### src/rtl/fetch_decode.sv
// Instruction fetch and decode front end.
// Issues reads to a one-cycle-latency instruction memory, decodes each returned
// word and queues the result in a small FIFO for the downstream consumer.
// Fetch is credit-limited so every word in flight always has a free buffer slot.
module fetch_decode #(
  parameter int unsigned PC_W  = 5,
  parameter int unsigned DEPTH = 2
) (
  input  logic            clk,
  input  logic            rst_n,
  output logic            imem_req,
  output logic [PC_W-1:0] imem_addr,
  input  logic [23:0]     imem_rdata,
  input  logic            redirect,
  input  logic [PC_W-1:0] redirect_pc,
  output logic            out_valid,
  input  logic            out_ready,
  output logic [PC_W-1:0] out_pc,
  output logic            alu_sum,
  output logic            wb,
  output logic            mem_wb,
  output logic            op_eq,
  output logic            op_lt,
  output logic            reset_st,
  output logic            set_st,
  output logic [4:0]      dest,
  output logic [4:0]      source1,
  output logic [4:0]      source2,
  output logic [4:0]      source3,
  output logic            halted,
  output logic            illegal
);

  localparam int unsigned PtrW = (DEPTH > 1) ? $clog2(DEPTH) : 1;
  localparam int unsigned CntW = $clog2(DEPTH + 1);

  typedef enum logic [0:0] {StRun, StHalted} state_e;

  // ctrl order: {alu_sum, wb, mem_wb, op_eq, op_lt, reset_st, set_st}
  typedef struct packed {
    logic [PC_W-1:0] pc;
    logic [6:0]      ctrl;
    logic [19:0]     regs;
  } entry_t;

  state_e            state_q, state_d;
  logic [PC_W-1:0]   pc_q, pc_d;
  logic [PC_W-1:0]   rsp_pc_q, rsp_pc_d;
  logic              inflight_q, inflight_d;
  logic              illegal_q, illegal_d;
  logic [CntW-1:0]   count_q, count_d;
  logic [PtrW-1:0]   head_q, head_d, tail_q, tail_d;
  entry_t            mem_q [DEPTH];

  logic [3:0]        op;
  logic [6:0]        dec_ctrl;
  logic              is_halt, is_illegal;
  logic              pop, cap, push;
  int unsigned       occ;
  entry_t            head_entry;

  function automatic logic [PtrW-1:0] ptr_inc(input logic [PtrW-1:0] p);
    return (p == PtrW'(DEPTH - 1)) ? '0 : p + PtrW'(1);
  endfunction

  // Decode the word returned by memory this cycle.
  always_comb begin
    op         = imem_rdata[23:20];
    dec_ctrl   = '0;
    is_halt    = 1'b0;
    is_illegal = 1'b0;
    case (op)
      4'd0:    dec_ctrl = 7'b000_0000;
      4'd1:    dec_ctrl = 7'b110_0000;
      4'd2:    dec_ctrl = 7'b011_0000;
      4'd3:    dec_ctrl = 7'b000_1001;
      4'd4:    dec_ctrl = 7'b000_0101;
      4'd5:    dec_ctrl = 7'b000_0010;
      4'd15:   is_halt = 1'b1;
      default: is_illegal = 1'b1;
    endcase
  end

  // Fetch credit, capture, FIFO bookkeeping and run/halt control.
  always_comb begin
    pop  = out_valid & out_ready;
    // A redirect drops whatever word is returning in the same cycle.
    cap  = inflight_q & ~redirect;
    push = cap & ~is_halt;
    occ  = 32'(count_q) - 32'(pop) + 32'(inflight_q);

    imem_req  = rst_n & (state_q == StRun) & ~redirect & (occ < DEPTH);
    imem_addr = pc_q;

    state_d    = state_q;
    pc_d       = pc_q;
    rsp_pc_d   = pc_q;
    inflight_d = imem_req;
    illegal_d  = illegal_q | (cap & is_illegal);
    count_d    = count_q;
    head_d     = head_q;
    tail_d     = tail_q;

    if (redirect) begin
      state_d    = StRun;
      pc_d       = redirect_pc;
      inflight_d = 1'b0;
      count_d    = '0;
      head_d     = '0;
      tail_d     = '0;
    end else begin
      if (imem_req) pc_d = pc_q + PC_W'(1);
      if (cap && is_halt) begin
        // Park on the HALT address and kill the request issued alongside it.
        state_d    = StHalted;
        pc_d       = rsp_pc_q;
        inflight_d = 1'b0;
      end
      if (push) tail_d = ptr_inc(tail_q);
      if (pop)  head_d = ptr_inc(head_q);
      case ({push, pop})
        2'b10:   count_d = count_q + CntW'(1);
        2'b01:   count_d = count_q - CntW'(1);
        default: count_d = count_q;
      endcase
    end
  end

  // Control state with synchronous active-low reset.
  always_ff @(posedge clk) begin
    if (!rst_n) begin
      state_q    <= StRun;
      pc_q       <= '0;
      rsp_pc_q   <= '0;
      inflight_q <= 1'b0;
      illegal_q  <= 1'b0;
      count_q    <= '0;
      head_q     <= '0;
      tail_q     <= '0;
    end else begin
      state_q    <= state_d;
      pc_q       <= pc_d;
      rsp_pc_q   <= rsp_pc_d;
      inflight_q <= inflight_d;
      illegal_q  <= illegal_d;
      count_q    <= count_d;
      head_q     <= head_d;
      tail_q     <= tail_d;
    end
  end

  // Buffer storage; contents are only meaningful while counted as valid.
  always_ff @(posedge clk) begin
    if (push) begin
      mem_q[tail_q] <= '{pc: rsp_pc_q, ctrl: dec_ctrl, regs: imem_rdata[19:0]};
    end
  end

  assign head_entry = mem_q[head_q];
  assign out_valid  = (count_q != '0);
  assign out_pc     = head_entry.pc;
  assign {alu_sum, wb, mem_wb, op_eq, op_lt, reset_st, set_st} = head_entry.ctrl;
  assign {dest, source1, source2, source3} = head_entry.regs;
  assign halted     = (state_q == StHalted);
  assign illegal    = illegal_q;

endmodule

### config.mk
export PLATFORM = asap7
export DESIGN_NAME = fetch_decode
export DESIGN_NICKNAME = d
export VERILOG_FILES = /design/src/rtl/fetch_decode.sv
export SDC_FILE = /design/constraint.sdc
export NUM_CORES = 1
export LEC_CHECK = 0
export BUFFER_PORTS_ARGS = -buffer_cell BUFx4_ASAP7_75t_R
export CAP_MARGIN = 15
export CORE_ASPECT_RATIO = 1.5
export CORE_MARGIN = 1
export CORE_UTILIZATION = 51
export CORNER = WC
export CTS_BUF_LIST = BUFx8_ASAP7_75t_R BUFx16f_ASAP7_75t_R
export DETAILED_ROUTE_END_ITERATION = 10
export GPL_TIMING_DRIVEN = 0
export PLACE_DENSITY = 0.78
export SYNTH_ARGS = -nofsm -noshare
export SYNTH_HDL_FRONTEND = slang
export SYNTH_SLANG_ARGS = --single-unit
### constraint.sdc
# times in ps, capacitances in fF
create_clock -name clk -period 370 [get_ports clk]
set_input_delay 111 -clock clk [delete_from_list [all_inputs] [get_ports clk]]
set_output_delay 111 -clock clk [all_outputs]
set_load 0.5 [all_outputs]
### asap7_excerpts/config.mk
# From asap7/config.mk (excerpt)
# A value set with ?= is a default, which the design's own settings replace.
export DONT_USE_CELLS          = *x1p*_ASAP7* *xp*_ASAP7*
export DONT_USE_CELLS          += SDF* ICG*
export MIN_ROUTING_LAYER       ?= M2
export MIN_CLK_ROUTING_LAYER   ?= M4
export MAX_ROUTING_LAYER       ?= M7
### asap7_excerpts/tech.lef
# From asap7/lef/asap7_tech_1x_201209.lef (excerpt)
LAYER M1
  TYPE ROUTING ;
  DIRECTION VERTICAL ;
  PITCH 0.036 ;
  WIDTH 0.018 ;
END M1
LAYER M2
  TYPE ROUTING ;
  DIRECTION HORIZONTAL ;
  WIDTH 0.018 ;
  PITCH 0.045 0.036 ;
END M2
LAYER M3
  TYPE ROUTING ;
  DIRECTION VERTICAL ;
  PITCH 0.036 ;
  WIDTH 0.018 ;
END M3
LAYER M4
  TYPE ROUTING ;
  DIRECTION HORIZONTAL ;
  PITCH 0.048 ;
  WIDTH 0.024 ;
END M4
LAYER M5
  TYPE ROUTING ;
  DIRECTION VERTICAL ;
  PITCH 0.048 ;
  WIDTH 0.024 ;
END M5
LAYER M6
  TYPE ROUTING ;
  DIRECTION HORIZONTAL ;
  PITCH 0.064 ;
  WIDTH 0.032 ;
END M6
LAYER M7
  TYPE ROUTING ;
  DIRECTION VERTICAL ;
  PITCH 0.064 ;
  WIDTH 0.032 ;
  TYPE ROUTING ;
  DIRECTION VERTICAL ;
END M7
# From asap7/lef/asap7sc7p5t_28_R_1x_220121a.lef (excerpt)
SITE asap7sc7p5t
  CLASS CORE ;
  SIZE 0.054 BY 0.270 ;
END asap7sc7p5t
### asap7_excerpts/setRC.tcl
# From asap7/setRC.tcl (excerpt)
# kohm/um and fF/um, for estimates until the routed wires are extracted.
set_layer_rc -layer M2 -resistance 4.62311E-02 -capacitance 1.84542E-01
set_layer_rc -layer M3 -resistance 3.63251E-02 -capacitance 1.53955E-01
set_layer_rc -layer M4 -resistance 2.03083E-02 -capacitance 1.89434E-01
set_layer_rc -layer M5 -resistance 1.93005E-02 -capacitance 1.71593E-01
set_layer_rc -layer M6 -resistance 1.18619E-02 -capacitance 1.76146E-01
set_layer_rc -layer M7 -resistance 1.25311E-02 -capacitance 1.47030E-01
set_wire_rc -signal -resistance 3.23151E-02 -capacitance 1.73323E-01
set_wire_rc -clock -resistance 5.13971E-02 -capacitance 1.44549E-01
### asap7_excerpts/cells.lib
/* Parts of the Liberty data used for synthesis and timing (excerpt, values as in the source).
   Cells: for some kinds of gate, the type with the most total area after synthesis of run 1. It
   also covers part of the worst setup path after synthesis of run 1. Some of that path's arcs have
   their delay table, in full. Of an arc's conditions, only those that set its delay on the path are
   kept. Further tables are examples, with their first few index points only. Units and nominal
   conditions, the same in each file, are given once. Everything else is left out. */
/* asap7/lib/NLDM/asap7sc7p5t_AO_RVT_SS_nldm_211120.lib.gz */
library (asap7sc7p5t_AO_RVT_SS_nldm_211120) {
  delay_model : table_lookup;
  capacitive_load_unit (1,ff);
  leakage_power_unit : "1pW";
  time_unit : "1ps";
  voltage_unit : "1V";
  nom_temperature : 100;
  nom_voltage : 0.63;
  operating_conditions (PVT_0P63V_100C) {
    process : 1;
    temperature : 100;
    voltage : 0.63;
  }
  lu_table_template (delay_template_7x7_x1) {
    variable_1 : input_net_transition;
    variable_2 : total_output_net_capacitance;
  }
  cell (AOI22x1_ASAP7_75t_R) {
    area : 0.1458;
    pin (Y) {
      direction : output;
      function : "(!A1 * !B1) + (!A1 * !B2) + (!A2 * !B1) + (!A2 * !B2)";
      timing () {
        related_pin : "B1";
        timing_sense : negative_unate;
        timing_type : combinational;
        when : "(!A1 * A2 * B2)";
        cell_rise (delay_template_7x7_x1) {
          index_1 ("5, 10, 20, 40, 80, 160, 320");
          index_2 ("0.72, 1.44, 2.88, 5.76, 11.52, 23.04, 46.08");
          values ( \
            "18.035, 22.641, 31.8014, 50.047, 86.5025, 159.339, 304.922", \
            "19.529, 24.1511, 33.3162, 51.5716, 88.0051, 160.867, 306.453", \
            "22.141, 26.7896, 35.9567, 54.2671, 90.6963, 163.615, 309.208", \
            "26.8379, 31.8662, 41.0859, 59.3682, 95.9309, 168.751, 314.319", \
            "33.1966, 39.2999, 50.3458, 69.6549, 106.224, 179.032, 324.694", \
            "41.3811, 49.3934, 62.8459, 86.4371, 126.414, 198.965, 344.865", \
            "52.4308, 62.7285, 80.1178, 109.982, 157.926, 239.971, 387.057" \
          );
        }
      }
    }
    pin (A1) {
      direction : input;
      capacitance : 0.987656;
    }
    pin (A2) {
      direction : input;
      capacitance : 1.12209;
    }
    pin (B1) {
      direction : input;
      capacitance : 0.901128;
    }
    pin (B2) {
      direction : input;
      capacitance : 1.03835;
    }
  }
}
/* asap7/lib/NLDM/asap7sc7p5t_INVBUF_RVT_SS_nldm_220122.lib.gz */
library (asap7sc7p5t_INVBUF_RVT_SS_nldm_211120) {
  cell (INVx1_ASAP7_75t_R) {
    area : 0.04374;
    leakage_power () {
      value : 707.158;
    }
    pin (Y) {
      direction : output;
      function : "!A";
    }
    pin (A) {
      direction : input;
      capacitance : 0.578766;
    }
  }
}
/* asap7/lib/NLDM/asap7sc7p5t_OA_RVT_SS_nldm_211120.lib.gz */
library (asap7sc7p5t_OA_RVT_SS_nldm_211120) {
  power_lut_template (power_template_7x7_x1) {
    variable_1 : input_transition_time;
    variable_2 : total_output_net_capacitance;
  }
  cell (OA21x2_ASAP7_75t_R) {
    area : 0.10206;
    leakage_power () {
      value : 2495.68;
    }
    pin (Y) {
      direction : output;
      function : "(A1 * B) + (A2 * B)";
      internal_power () {
        related_pin : "B";
        when : "(!A1 * A2)";
        rise_power (power_template_7x7_x1) {
          index_1 ("5, 10, 20");
          index_2 ("1.44, 2.88, 5.76");
          values ( \
            "0.137654, 0.143701, 0.149335", \
            "0.135728, 0.141562, 0.147293", \
            "0.132475, 0.137758, 0.143481" \
          );
        }
      }
    }
    pin (A1) {
      direction : input;
      capacitance : 0.513005;
    }
    pin (A2) {
      direction : input;
      capacitance : 0.542924;
    }
    pin (B) {
      direction : input;
      capacitance : 0.531608;
    }
  }
}
/* asap7/lib/NLDM/asap7sc7p5t_SEQ_RVT_SS_nldm_220123.lib */
library (asap7sc7p5t_SEQ_RVT_SS_nldm_220123) {
  power_lut_template (passive_power_template_7x1) {
    variable_1 : input_transition_time;
  }
  cell (DFFHQNx1_ASAP7_75t_R) {
    area : 0.2916;
    leakage_power () {
      value : 3148.24;
    }
    pin (QN) {
      direction : output;
      function : "IQN";
    }
    pin (CLK) {
      direction : input;
      capacitance : 0.446638;
      internal_power () {
        when : "(!D * !QN)";
        fall_power (passive_power_template_7x1) {
          index_1 ("5, 10");
          values ( \
            "0.451302, 0.449199" \
          );
        }
      }
    }
    pin (D) {
      direction : input;
      capacitance : 0.524726;
    }
    ff (IQN,IQNN) {
      clocked_on : "CLK";
      next_state : "!D";
    }
  }
}
/* asap7/lib/NLDM/asap7sc7p5t_SIMPLE_RVT_SS_nldm_211120.lib.gz */
library (asap7sc7p5t_SIMPLE_RVT_SS_nldm_211120) {
  lu_table_template (delay_template_7x7_x1) {
    variable_1 : input_net_transition;
    variable_2 : total_output_net_capacitance;
  }
  cell (AND2x2_ASAP7_75t_R) {
    area : 0.08748;
    leakage_power () {
      value : 2258.46;
    }
    pin (Y) {
      direction : output;
      function : "(A * B)";
    }
    pin (A) {
      direction : input;
      capacitance : 0.447496;
    }
    pin (B) {
      direction : input;
      capacitance : 0.490388;
    }
  }
  cell (NAND2x1_ASAP7_75t_R) {
    area : 0.08748;
    leakage_power () {
      value : 1019.9;
    }
    pin (Y) {
      direction : output;
      function : "(!A) + (!B)";
    }
    pin (A) {
      direction : input;
      capacitance : 0.924899;
    }
    pin (B) {
      direction : input;
      capacitance : 0.924444;
    }
  }
  cell (NOR2x1_ASAP7_75t_R) {
    area : 0.08748;
    pin (Y) {
      direction : output;
      function : "(!A * !B)";
      timing () {
        related_pin : "B";
        timing_sense : negative_unate;
        timing_type : combinational;
        cell_fall (delay_template_7x7_x1) {
          index_1 ("5, 10, 20, 40, 80, 160, 320");
          index_2 ("0.72, 1.44, 2.88, 5.76, 11.52, 23.04, 46.08");
          values ( \
            "10.1934, 13.9223, 20.9734, 34.9962, 62.8774, 118.555, 229.875", \
            "11.8605, 15.5936, 22.746, 36.7519, 64.6009, 120.45, 231.687", \
            "15.4593, 19.281, 26.4083, 40.5106, 68.3756, 124.102, 235.211", \
            "20.5977, 25.8017, 33.9297, 48.0459, 75.9674, 131.651, 242.712", \
            "27.8939, 35.2207, 46.3748, 63.4005, 91.3216, 146.939, 257.706", \
            "38.4387, 48.4326, 64.1508, 87.6635, 122.453, 178.686, 287.481", \
            "53.7454, 67.3051, 89.0294, 120.683, 169.392, 239.551, 352.34" \
          );
        }
      }
    }
    pin (A) {
      direction : input;
      capacitance : 0.940205;
    }
    pin (B) {
      direction : input;
      capacitance : 0.955654;
    }
  }
  cell (OR2x2_ASAP7_75t_R) {
    area : 0.08748;
    pin (Y) {
      direction : output;
      function : "(A) + (B)";
      timing () {
        related_pin : "B";
        timing_sense : positive_unate;
        timing_type : combinational;
        cell_fall (delay_template_7x7_x1) {
          index_1 ("5, 10, 20, 40, 80, 160, 320");
          index_2 ("1.44, 2.88, 5.76, 11.52, 23.04, 46.08, 92.16");
          values ( \
            "34.7275, 39.9326, 48.5445, 63.5951, 92.0088, 148.013, 259.644", \
            "35.9717, 41.1937, 49.8034, 64.8681, 93.2879, 149.302, 260.933", \
            "38.7949, 44.0292, 52.6406, 67.7275, 96.1593, 152.161, 263.814", \
            "45.0362, 50.2291, 58.7949, 73.7992, 102.232, 158.231, 269.898", \
            "54.9314, 60.3567, 69.2034, 84.3822, 112.741, 168.696, 280.325", \
            "68.0099, 73.7412, 82.8681, 98.4139, 127.151, 182.829, 294.345", \
            "84.452, 90.7767, 100.509, 116.217, 145.016, 201.208, 313.146" \
          );
        }
      }
    }
    pin (A) {
      direction : input;
      capacitance : 0.473034;
    }
    pin (B) {
      direction : input;
      capacitance : 0.486821;
    }
  }
}
Cells and area after synthesis of run 1, for the excerpt's cell types

Instances and area:

| cell                          | count | area of all instances (sq um) |
|---|---|---|
| DFFHQNx1                      | 82    | 23.911 |
| OA21x2                        | 103   | 10.512 |
| NAND2x1                       | 101   | 8.835 |
| INVx1                         | 49    | 2.143 |
| AND2x2                        | 11    | 0.962 |
| OR2x2                         | 5     | 0.437 |
| AOI22x1                       | 2     | 0.292 |
| NOR2x1                        | 3     | 0.262 |
| types not in the excerpt (23) | 76    | 8.908 |
| total                         | 432   | 56.264 |

Slew, load and delay along the worst setup path after synthesis of run 1

Ideal clock, no wire load.

Path kind: input port to output port
Input arrival: 111.0 ps

Arcs:

| cell    | pins    | edges        | input slew (ps) | fanout | load (fF) | cell delay (ps) |
|---|---|---|---|---|---|---|
| BUFx2   | A -> Y  | fall -> fall | 0.0             | 8      | 5.52      | 37.9 |
| OR2x2   | B -> Y  | fall -> fall | 34.4            | 2      | 1.42      | 43.2 |
| AOI22x1 | B1 -> Y | fall -> rise | 19.0            | 7      | 4.24      | 44.3 |
| NOR2x1  | B -> Y  | rise -> fall | 81.3            | 2      | 0.94      | 30.3 |

Data arrival time: 266.8 ps
Required time: 259.0 ps
Path slack: -7.8 ps

==> summary.txt, run 1 <==
Status
  • Status: finished, violations left
  • Violated checks: negative setup slack

Synth
  • Cell accounting for the most synthesized area: DFFHQNx1
  • Syn Area/Cell: ~0.13 sq um
  • Netlist cell types: 31
  • Share of the yosys chip area belonging to registers: between 40 and 50%
  • Async set-reset flop share out of synthesis: 0%
  • Most instantiated library cell after synthesis: OA21x2
  • Seq cells post-synth: 82
  • Commonest cells post-synth: OA21x2 (103), NAND2x1 (101), DFFHQNx1 (82)
  • Synth top area share: 42.5%
  • Net Count, Synth: about 470
  • Synth Cell Area: 56.3 sq um
  • Synth area leaders: DFFHQNx1 (42%), OA21x2 (19%), NAND2x1 (16%)
  • Mapped Cells: 432
  • Syn. warnings: 1
  • Synth Flop Type: DFFHQNx1

Pwr
  • Sw Pwr: 0.144 mW
  • VDD IR max: ~2.8 mV
  • Pint: 0.456 mW
  • Pleak: 974 nW
  • Clock network fraction of total power: between 20% and 30%
  • Pwr Total: 0.602 mW
  • Sw Share: 24.0%
  • P per Cell Area: 8110 nW/um^2
  • Comb power frac: a little over a quarter
  • Flop pwr share: between 40% and 50%

Clock network
  • Cts hold-fix bufs: 0
  • CTS clk-pin slew, worst paths: around 23 ps
  • Root Driver: BUFx8
  • Worst skew pair latency: around 75 ps
  • Clock Tree Buf Depth: 2
  • CTS Buf Count: 9
  • CTS Sinks: roughly 80
  • TritonCTS clock tree: done
  • H-tree levels: 3

Global routing
  • Busiest layer in global routing: M3
  • Largest net degree at the start of global routing: 13
  • M2 Use GR: between 10% and 20%
  • M3 usage: between 10% and 20%
  • First-pass GRT wire length: 1.70 mm
  • Vias in the first global route: between 3000 and 4000
  • M4 usage: under 10%
  • Total global-route track usage: between 8 and 9%
  • Total grt overflow: 0

Critical path
  • Critical path class: flip-flop to output port
  • Cell Chain, Critical Path: BUFx6f -> BUFx6f -> NAND2x1 -> OA21x2 -> BUFx4
  • Delay of the slowest critical-path stage: between 80 and 90 ps
  • Arr. time, crit path: between 300 and 400 ps
  • Setup crit end kind: output port
  • Crit-path max FO: 10
  • Worst EP required: between 200 and 300 ps
  • Crit-path leading delay family: buffers and inverters
  • Critical path buffers and inverters: 3
  • CP max stage cell: DFFHQNx1
  • Worst-case reg-to-reg path depth: 7
  • Startpoint types: flip-flop
  • Critical Path Stages: 5
  • Flop2flop setup slack: -4 ps
  • Crit path top cell by count: BUFx6f

Timing
  • Min Clock Period, post-route: roughly 440 ps
  • Final period utilization: 118%
  • Slew Limit Fails: 0
  • Relative slew slack: 65.9%
  • Final setup vio count: just over 50
  • Final Hold Viols: 0
  • Clk_skew: between 3 and 4 ps
  • Setup ws final: -65.9 ps
  • RSZ-0062 raised after global routing: yes
  • Worst slew pin tran: about 110 ps
  • FMAX: ~2300 MHz

Floorplanning
  • Initial core utilization: 52.0%
  • # IOs: 74
  • # rows: 47
  • Die Height: about 15 um
  • Die area: roughly 160 sq um
  • Core box area: 108 sq um
  • Die W: 10.6 um

Placement
  • Port bufs: 71
  • DP HPWL: about 770 um
  • Placer Congestion: 0.521
  • Placed inst area: about 66 sq um

Drt
  • Drt first pass iters: 3
  • M4 Wirelength: 75 um
  • Residual DRC count: 0
  • Vias per std cell: approximately 6
  • Total wire length: roughly 1.1 mm
  • Drt wl/cell: 1.70 um
  • DR WL M3: around 590 um
  • WL M2: approximately 380 um
  • Post-DRT Antenna Nets: 0
  • Initial drt markers: between 40 and 50
  • Vias: between 3000 and 4000

Layout
  • Layout net count: between 500 and 600
  • Ant diodes: 0
  • Fin area: about 74 sq um
  • Area growth syn-to-layout: 31.8%
  • Share of cells above drive strength 1: between 50 and 60%

Min path
  • Hold Crit Class: input pin to flip-flop
  • Worst hold path depth: 2

Job
  • Max-cap violations: 0
through the flow:
step	setup TNS, ps	util [%]	instances	hold WS, ps	setup WS (ps)
floorplan	0	-	432	94.8	0.758
global placement	-3505	61.2	597	96.8	-70.2
detailed placement	-3676	61.2	597	96.8	-69.1
CTS	-2127	64.5	623	78.0	-67.6
global route	-2884	68.5	643	77.7	-76.4
finish	-2100	68.5	643	79.5	-65.9
worst register-to-register path: stages (launching register included):
cell,delay [ps]
DFFHQNx1,87
BUFx3,39
OR2x6,40
OR3x1,53
BUFx6f,45
BUFx12f,37
NAND2x1,20
OA21x2,35
state kept, by name (all words and copies together) (netlist names), 2 cells and up, named ones only:
name	cells
count_q	2
imem_addr	5
mem_q	64
rsp_pc_q	5
per-layer routing:
layer  vias to the layer above  share of wire, %
M7                           -                 0
M2                        2124                35
M3                         174                54
M4                          49               6.9
M1                        1621                 -
M6                           0                 0
M5                           0               3.9
final timing paths:
path / startpoint / endpoint
max: flip-flop / out_pc[0]
max reg2reg: inflight_q$_SDFF_PP0_ / mem_q[0][14]$_DFFE_PP_
min: rst_n / rsp_pc_q[0]$_SDFF_PN0_
min reg2reg: mem_q[1][28]$_DFFE_PP_ / mem_q[1][28]$_DFFE_PP_
repair_timing:
action / 4_1_cts / 5_1_grt
gates resized for setup: 25 / 50
setup endpoints to repair: 35 / 69
setup buffers: 10 / 14
cloned: 0 / 7
hold endpoints to repair: 0 / 0
pin swaps: 4 / 5
cells in the final DEF (no fill, tap or decap), types with 4 or more instances in the layout:
| master | netlist | final |
|---|---|---|
| OA21x2 | 103 | 103 |
| AO21x1 | 4 | 4 |
| INVx1 | 49 | 51 |
| BUFx4f | 2 | 5 |
| BUFx12f | 2 | 10 |
| OA211x2 | 5 | 5 |
| BUFx3 | 8 | 13 |
| AND2x2 | 11 | 11 |
| NAND2x1 | 101 | 81 |
| NAND2x2 | 0 | 20 |
| OAI21x1 | 4 | 4 |
| AOI21x1 | 5 | 5 |
| DFFHQNx1 | 82 | 82 |
| BUFx2 | 10 | 19 |
| BUFx6f | 5 | 12 |
| AND3x1 | 6 | 6 |
| BUFx8 | 0 | 12 |
| BUFx4 | 0 | 69 |
| OR2x2 | 5 | 4 |
logic make-up after synthesis:
logic type | Yosys count | synth area share [%]
AO/OA/AOI/OAI | 133 | 26.0
XOR/XNOR | 3 | 0.855
buffers and inverters | 77 | 9.10
flip-flops | 82 | 42.5
AND/OR/NAND/NOR | 137 | 21.6
power by group through the flow:
stage	combinational, mW	clock [mW]	sequential (mW)
6_report	0.162	0.155	0.284
4_1_cts	0.155	0.156	0.282
2_1_floorplan	0.107	0	0.286
3_5_place_dp	0.153	0	0.288
5_1_grt	0.170	0.162	0.287
3_3_place_gp	0.152	0	0.288
layout make-up:
cell class	instances	area, sq um
Buffer	26	3.94
Clock buffer	12	2.10
Clock inverter	4	0.204
Fill cell	580	34.1
Inverter	50	2.20
Multi-Input combinational cell	273	28.5
Sequential cell	82	23.9
Tap cell	94	2.74
Timing Repair Buffer	102	10.6
Note: power is estimated with default switching activity, not from simulation.
==> inputs of run 2 (changes only) <==
==> config.mk (replaced) <==
export PLATFORM = asap7
export DESIGN_NAME = fetch_decode
export DESIGN_NICKNAME = d
export VERILOG_FILES = /design/src/rtl/fetch_decode.sv
export SDC_FILE = /design/constraint.sdc
export NUM_CORES = 1
export LEC_CHECK = 0
export ABC_AREA = 1
export BUFFER_PORTS_ARGS = -buffer_cell BUFx4_ASAP7_75t_R
export CAP_MARGIN = 15
export CORE_ASPECT_RATIO = 1.5
export CORE_UTILIZATION = 45
export CORNER = WC
export CTS_BUF_LIST = BUFx8_ASAP7_75t_R BUFx16f_ASAP7_75t_R
export DETAILED_ROUTE_END_ITERATION = 10
export GPL_TIMING_DRIVEN = 0
export PLACE_DENSITY = 0.7
export SYNTH_ARGS = -nofsm -noshare
export SYNTH_HDL_FRONTEND = slang
export SYNTH_SLANG_ARGS = --single-unit
==> summary.txt, run 2 <==
Drt
  • Vias: 3718 (-6.3%)
  • Drt first pass iters: 3 (unchanged)
  • Vias per std cell: 5.63 (-8.7%)
  • M4 Wirelength: 77 um (+2.7%)
  • Post-DRT Antenna Nets: 0 (unchanged)
  • Drt wl/cell: 1.55 um (-8.8%)
  • Initial drt markers: 56 (+17%)
  • WL M2: 373 um (-2.1%)
  • Residual DRC count: 0 (unchanged)
  • DR WL M3: 523 um (-12%)
  • Total wire length: 1.02 mm (-6.4%)

Status
  • Violated checks: negative setup slack
  • Status: finished, violations left

Clock network
  • CTS clk-pin slew, worst paths: 24 ps (about the same)
  • TritonCTS clock tree: done
  • CTS Buf Count: 9 (unchanged)
  • H-tree levels: 3 (unchanged)
  • CTS Sinks: 82 (unchanged)
  • Worst skew pair latency: 76 ps (about the same)
  • Clock Tree Buf Depth: 2 (unchanged)
  • Root Driver: BUFx8
  • Cts hold-fix bufs: 0 (unchanged)

Synth
  • Share of the yosys chip area belonging to registers: 42.9% (+0.40 points)
  • Net Count, Synth: 487 (+4.7%)
  • Syn Area/Cell: 0.123 sq um (-5.7%)
  • Syn. warnings: 1 (unchanged)
  • Cell accounting for the most synthesized area: DFFHQNx1
  • Mapped Cells: 454 (+5.1%)
  • Commonest cells post-synth: NOR2x1 (110), AO21x1 (90), DFFHQNx1 (82)
  • Async set-reset flop share out of synthesis: 0% (unchanged)
  • Synth Flop Type: DFFHQNx1
  • Synth top area share: 42.9% (+0.40 points)
  • Synth area leaders: DFFHQNx1 (43%), NOR2x1 (17%), AO21x1 (14%)
  • Most instantiated library cell after synthesis: NOR2x1
  • Seq cells post-synth: 82 (unchanged)
  • Synth Cell Area: 55.7 sq um (-0.93%)
  • Netlist cell types: 24 (-23%)

Layout
  • Commonest non-fill, non-tap cells in the layout: NOR2x1 (109), AO21x1 (90), DFFHQNx1 (82)
  • Layout filler cell count: 688 (+19%)
  • Area growth syn-to-layout: 28.0%
  • Reg with most FFs: mem_q
  • Commonest non-fill, non-tap cell in the layout: NOR2x1
  • Multi-input gate area: 27.2 sq um (-4.6%)
  • Ant diodes: 0 (unchanged)
  • Layout net count: 588 (+1.9%)
  • Finished Layout Cells: 660 (+2.6%)
  • Max FFs per register: 64 (unchanged)
  • Share of cells above drive strength 1: 29.1% (-25 points)
  • Storage cell area: 23.9 sq um (unchanged)
  • Final core occ: 58.6% (-9.9 points)

Timing
  • Clk_skew: 4.05 ps (+0.406 ps)
  • Worst slew pin tran: 143 ps (+34.2 ps)
  • FMAX: 2280 MHz (-0.52%)
  • Slew Limit Fails: 0 (unchanged)
  • Final Hold Viols: 0 (unchanged)
  • Worst hold slack: 79.8 ps (+0.301 ps)
  • Min Clock Period, post-route: 438 ps (+2.29 ps)
  • Setup ws final: -68.2 ps (-2.29 ps)
  • Final period utilization: 118% (+0.62 points)
  • Final setup vio count: 34 (-33%)
  • Relative slew slack: 55.2% (-11 points)
  • RSZ-0062 raised after global routing: yes

Global routing
  • Vias in the first global route: 3899 (+1.5%)
  • First-pass GRT wire length: 1.70 mm (+0.24%)
  • Total global-route track usage: 7.59% (-0.72 points)
  • Total grt overflow: 0 (unchanged)
  • Largest net degree at the start of global routing: 14 (+1)

Critical path
  • Crit-path max FO: 10 (unchanged)
  • CP max stage cell: DFFHQNx1
  • Delay of the slowest critical-path stage: 80 ps (about the same)
  • Critical path buffers and inverters: 3 (unchanged)
  • Startpoint types: flip-flop
  • Crit-path leading delay family: buffers and inverters
  • Arr. time, crit path: 327 ps (+2 ps)
  • Setup crit end kind: output port
  • Critical path class: flip-flop to output port
  • Cell Chain, Critical Path: BUFx6f -> BUFx12f -> NOR2x1 -> AO21x1 -> BUFx4
  • Worst EP required: 259 ps (about the same)

Placement
  • DP HPWL: 782 um (+1.6%)
  • Dpl cells: 626 (+4.9%)
  • Port bufs: 72 (+1.4%)
  • DP Worst Slack: -83.3 ps (-14.2 ps)
  • Placer Congestion: 0.514 (-1.3%)

Pwr
  • Pleak: 932 nW (-4.4%)
  • VDD IR max: 2.50 mV (-10%)
  • P per Cell Area: 8390 nW/um^2 (+3.4%)

Floorplanning
  • # IOs: 74 (unchanged)
  • Die W: 11.1 um (+4.8%)
  • Core box area: 122 sq um (+12%)
  • Die Height: 15.6 um (+5.2%)
  • # rows: 50 (+6.4%)
  • Initial core utilization: 45.8% (-6.2 points)
  • Die area: 173 sq um (+10%)

Job
  • Max-cap violations: 0 (unchanged)

Min path
  • Hold Crit Class: input pin to flip-flop
-- run 2: per-layer routing --
metal | share of wire (%) | global-route usage, %
M2 | 36 | 14.8
M3 | 51 | 16.1
M4 | 7.5 | 2.63
M5 | 4.6 | 3.34
M6 | 0 | 0
M7 | 0 | 0
-- run 2: cell type report --
class / instances / share of cell area (%)
inverter: 63 / 3.99
clock buffer: 15 / 4.09
timing repair buffer: 90 / 12.3
sequential: 82 / 33.5
clock inverter: 1 / 0.102
buffer: 21 / 3.78
tap: 100 / 4.09
multi-input combinational: 288 / 38.1
-- run 2: kinds of logic after synthesis --
| family | after synthesis | share of synthesized area [%] |
|---|---|---|
| buffers and inverters | 84 | 8.50 |
| AOI/OAI and AO/OA | 132 | 22.7 |
| and+or+nand+nor | 153 | 25.1 |
| DFF | 82 | 42.9 |
| xor gates and xnor gates | 3 | 0.863 |
-- run 2: power breakdown --
part	internal (mW)	switching, mW	total [mW]
Sequential	0.255	0.0230	0.278
Clock	0.122	0.0711	0.193
Combinational	0.0797	0.0466	0.127
-- run 2: metrics by stage --
step                setup TNS, ps  cell area [sq um]  total power, mW
floorplan                   -66.5               55.9            0.367
CTS                         -2193               70.8            0.601
detailed placement          -5848               66.1            0.411
global placement            -5644               66.1            0.409
global route                -2528               71.3            0.616
finish                      -2095               71.3            0.598
-- run 2: path summary, 6_finish.rpt --
path | start | depth (start not counted) | to | slack [ps]
hold / removal | imem_rdata[12] | 2 | mem_q[1][12]$_DFFE_PP_ | 80
setup reg to reg | count_q[1]$_SDFFE_PP0P_ | 9 | imem_addr[3]$_SDFFE_PN0P_ | 13
hold reg to reg | imem_addr[3]$_SDFFE_PN0P_ | 1 | rsp_pc_q[3]$_SDFF_PN0_ | 97
setup / recovery | flip-flop | 5 | out_pc[3] | -68
-- run 2: what timing repair did --
| action | in CTS | in global routing |
|---|---|---|
| resized for setup | 24 | 4 |
| setup buffers | 12 | 6 |
| pin swaps | 7 | 5 |
| setup endpoints to repair | 90 | 72 |
-- run 2: worst reg2reg max path: cells and delay by family (launching register included) --
kind                   cells  stage delay [ps]
and+or+nand+nor            3               83
DFF                        1               75
buffers and inverters      4              114
AOI/OAI and AO/OA          2               79
==> inputs of run 3 (changes only) <==
--- a/config.mk
+++ b/config.mk
@@ -5,7 +5,6 @@
 export SDC_FILE = /design/constraint.sdc
 export NUM_CORES = 1
 export LEC_CHECK = 0
-export ABC_AREA = 1
 export BUFFER_PORTS_ARGS = -buffer_cell BUFx4_ASAP7_75t_R
 export CAP_MARGIN = 15
 export CORE_ASPECT_RATIO = 1.5
@@ -13,7 +12,7 @@
 export CORNER = WC
 export CTS_BUF_LIST = BUFx8_ASAP7_75t_R BUFx16f_ASAP7_75t_R
 export DETAILED_ROUTE_END_ITERATION = 10
-export GPL_TIMING_DRIVEN = 0
+export GPL_TIMING_DRIVEN = 1
 export PLACE_DENSITY = 0.7
 export SYNTH_ARGS = -nofsm -noshare
 export SYNTH_HDL_FRONTEND = slang
==> summary.txt, run 3 (same netlist as run 1, synthesis figures left out) <==
Layout
  • Final core occ: 57.4% (-1.2 points)
  • Max FFs per register: 64 (unchanged)
  • Finished Layout Cells: 632 (-4.2%)
  • Area growth syn-to-layout: 25.0%
  • Layout filler cell count: 658 (-4.4%)
  • Commonest non-fill, non-tap cell in the layout: OA21x2
  • Storage cell area: 23.9 sq um (+0.12%)
  • Layout net count: 560 (-4.8%)
  • Fin area: 70.3 sq um (-1.4%)
  • Multi-input gate area: 27.3 sq um (+0.32%)
  • Ant diodes: 0 (unchanged)
  • Share of cells above drive strength 1: 49.2% (+20 points)
  • Reg with most FFs: mem_q
  • Commonest non-fill, non-tap cells in the layout: OA21x2 (103), NAND2x1 (100), DFFHQNx1 (81)

Floorplanning
  • # IOs: 74 (unchanged)
  • Core box area: 122 sq um (+0.60%)
  • Die W: 11.1 um (+0.38%)
  • Die area: 175 sq um (+0.78%)
  • Initial core utilization: 45.9% (+0.16 points)
  • # rows: 50 (unchanged)
  • Die Height: 15.7 um (+0.40%)

Placement
  • DP HPWL: 704 um (-10%)
  • Dpl cells: 609 (-2.7%)
  • DP Worst Slack: -36.2 ps (+47.2 ps)
  • Placer Congestion: 0.526 (+2.2%)
  • Port bufs: 73 (+1.4%)
  • Placed inst area: 66.7 sq um (+0.79%)

Drt
  • Vias per std cell: 5.89 (+4.5%)
  • Drt first pass iters: 2 (-1)
  • Post-DRT Antenna Nets: 0 (unchanged)
  • Vias: 3722 (+0.11%)
  • Drt wl/cell: 1.48 um (-4.4%)
  • M4 Wirelength: 63 um (-18%)
  • Residual DRC count: 0 (unchanged)
  • DR WL M3: 495 um (-5.4%)
  • WL M2: 341 um (-8.6%)
  • Initial drt markers: 81 (+45%)
  • Total wire length: 936 um (-8.4%)

Critical path
  • Critical path class: flip-flop to output port
  • Flop2flop setup slack: 35 ps (+22 ps)
  • Worst R2R Start: imem_addr[1]$_SDFFE_PN0P_
  • Delay of the slowest critical-path stage: 129 ps (+49 ps)
  • Worst EP required: 259 ps (about the same)
  • Setup crit end kind: output port
  • Crit-path leading delay family: flip-flops
  • Arr. time, crit path: 346 ps (+19 ps)
  • Worst-case reg-to-reg path depth: 5 (-4)
  • Cell Chain, Critical Path: BUFx12f -> NAND2x1 -> OA21x2 -> BUFx4
  • Crit-path max FO: 27 (+17)
  • CP max stage cell: DFFHQNx3
  • Critical path buffers and inverters: 2 (-1)
  • Reg2reg end: imem_addr[4]$_SDFFE_PN0P_
  • Startpoint types: flip-flop

Pwr
  • Sw Pwr: 0.142 mW (+1.0%)
  • VDD IR max: 2.43 mV (-3.0%)
  • P per Cell Area: 8750 nW/um^2 (+4.3%)
  • Comb power frac: 25.1% (+3.9 points)
  • Pint: 0.472 mW (+3.4%)
  • Sw Share: 23.1% (-0.41 points)
  • Pleak: 868 nW (-6.9%)
  • Flop pwr share: 45.7% (-0.8 points)
  • Clock network fraction of total power: 29.2% (-3.1 points)
  • Pwr Total: 0.615 mW (+2.8%)

Global routing
  • First-pass GRT wire length: 1.60 mm (-6.1%)
  • Total grt overflow: 0 (unchanged)
  • Largest net degree at the start of global routing: 28 (+14)
  • Total global-route track usage: 6.93% (-0.66 points)
  • Vias in the first global route: 3709 (-4.9%)

Timing
  • Clk_skew: 4.18 ps (+0.130 ps)
  • RSZ-0062 raised after global routing: yes
  • Worst slew pin tran: 86.8 ps (-56.4 ps)
  • Worst hold slack: 84.1 ps (+4.28 ps)
  • Setup TNS: -2772 ps (-678 ps)
  • Min Clock Period, post-route: 457 ps (+19.3 ps)
  • Slew Limit Fails: 0 (unchanged)
  • Final Hold Viols: 0 (unchanged)
  • Setup ws final: -87.4 ps (-19.3 ps)
  • FMAX: 2190 MHz (-4.2%)
  • Final period utilization: 124% (+5.2 points)
  • Relative slew slack: 72.9% (+18 points)
  • Final setup vio count: 33 (-2.9%)

Min path
  • Worst hold endpoint: mem_q[0][18]$_DFFE_PP_
  • Hold Crit Class: input pin to flip-flop
  • Hold_sp: imem_rdata[18]
  • Worst hold path depth: 2 (unchanged)

Clock network
  • CTS clk-pin slew, worst paths: 25 ps (about the same)
  • Cts hold-fix bufs: 0 (unchanged)
  • CTS Buf Count: 9 (unchanged)
  • TritonCTS clock tree: done
  • CTS Sinks: 82 (unchanged)
  • Clock Tree Buf Depth: 2 (unchanged)
  • H-tree levels: 3 (unchanged)
  • Worst skew pair latency: 75 ps (about the same)
  • Root Driver: BUFx8

Job
  • Max-cap violations: 0 (unchanged)

Status
  • Violated checks: negative setup slack
  • Status: finished, violations left
## run 3: changes by cell type in the layout (fill, tap and decap cells not counted), moves of 5 or more
cell and delta:
NOR2x1 -106, OA21x2 +100, AO21x1 -86, NAND2x1 +85, AOI21x1 -13, OAI21x1 -10, INVx1 -9, BUFx3 -8
AO21x2 -7, BUFx2 +5, OA211x2 +5
## run 3: worst max path at each step
stage,cells past startpoint,to,slack (ps)
after floorplan,4,imem_req,0.8
after global placement,6,mem_q[0][18]$_DFFE_PP_,-31
after detailed placement,6,mem_q[0][21]$_DFFE_PP_,-36
after CTS,4,out_pc[4],-90
after global routing,4,source3[2],-99
final,4,dest[0],-87
## run 3: cell type report
type | count | area share (%)
multi-input combinational | 273 | 38.8
sequential | 82 | 34.0
timing repair buffer | 111 | 16.0
tap | 100 | 4.15
clock buffer | 13 | 3.65
inverter | 50 | 3.13
clock inverter | 3 | 0.249
## run 3: per-layer routing
layer  global-route usage (%)  share of wire, %  up-vias
M1                          -                 -     1587
M2                       13.7                36     1952
M3                       15.2                53      137
M4                       2.29               6.7       46
M5                       2.26               3.7        0
M6                          0                 0        0
M7                          0                 0        -
## run 3: repair_timing
item	CTS	global route
setup buffers	4	3
gates resized for setup	10	1
setup endpoints to repair	35	35
pin swaps	3	3
endpoints found under the hold margin	0	0
## run 3: power groups by stage
| stage | logic, mW | clock network, mW | registers [mW] |
|---|---|---|---|
| final | 0.154 | 0.180 | 0.281 |
| after global routing | 0.163 | 0.188 | 0.284 |
| after CTS | 0.155 | 0.182 | 0.282 |
| after detailed placement | 0.153 | 0 | 0.288 |
| after global placement | 0.152 | 0 | 0.288 |
| after floorplan | 0.107 | 0 | 0.286 |
## run 3: worst register-to-register path, stage delays in order (launching register included)
cell and delay (ps):
DFFHQNx1 99, BUFx2 44, OR4x1 66, XNOR2x2 48, AO21x1 30, AO31x2 31
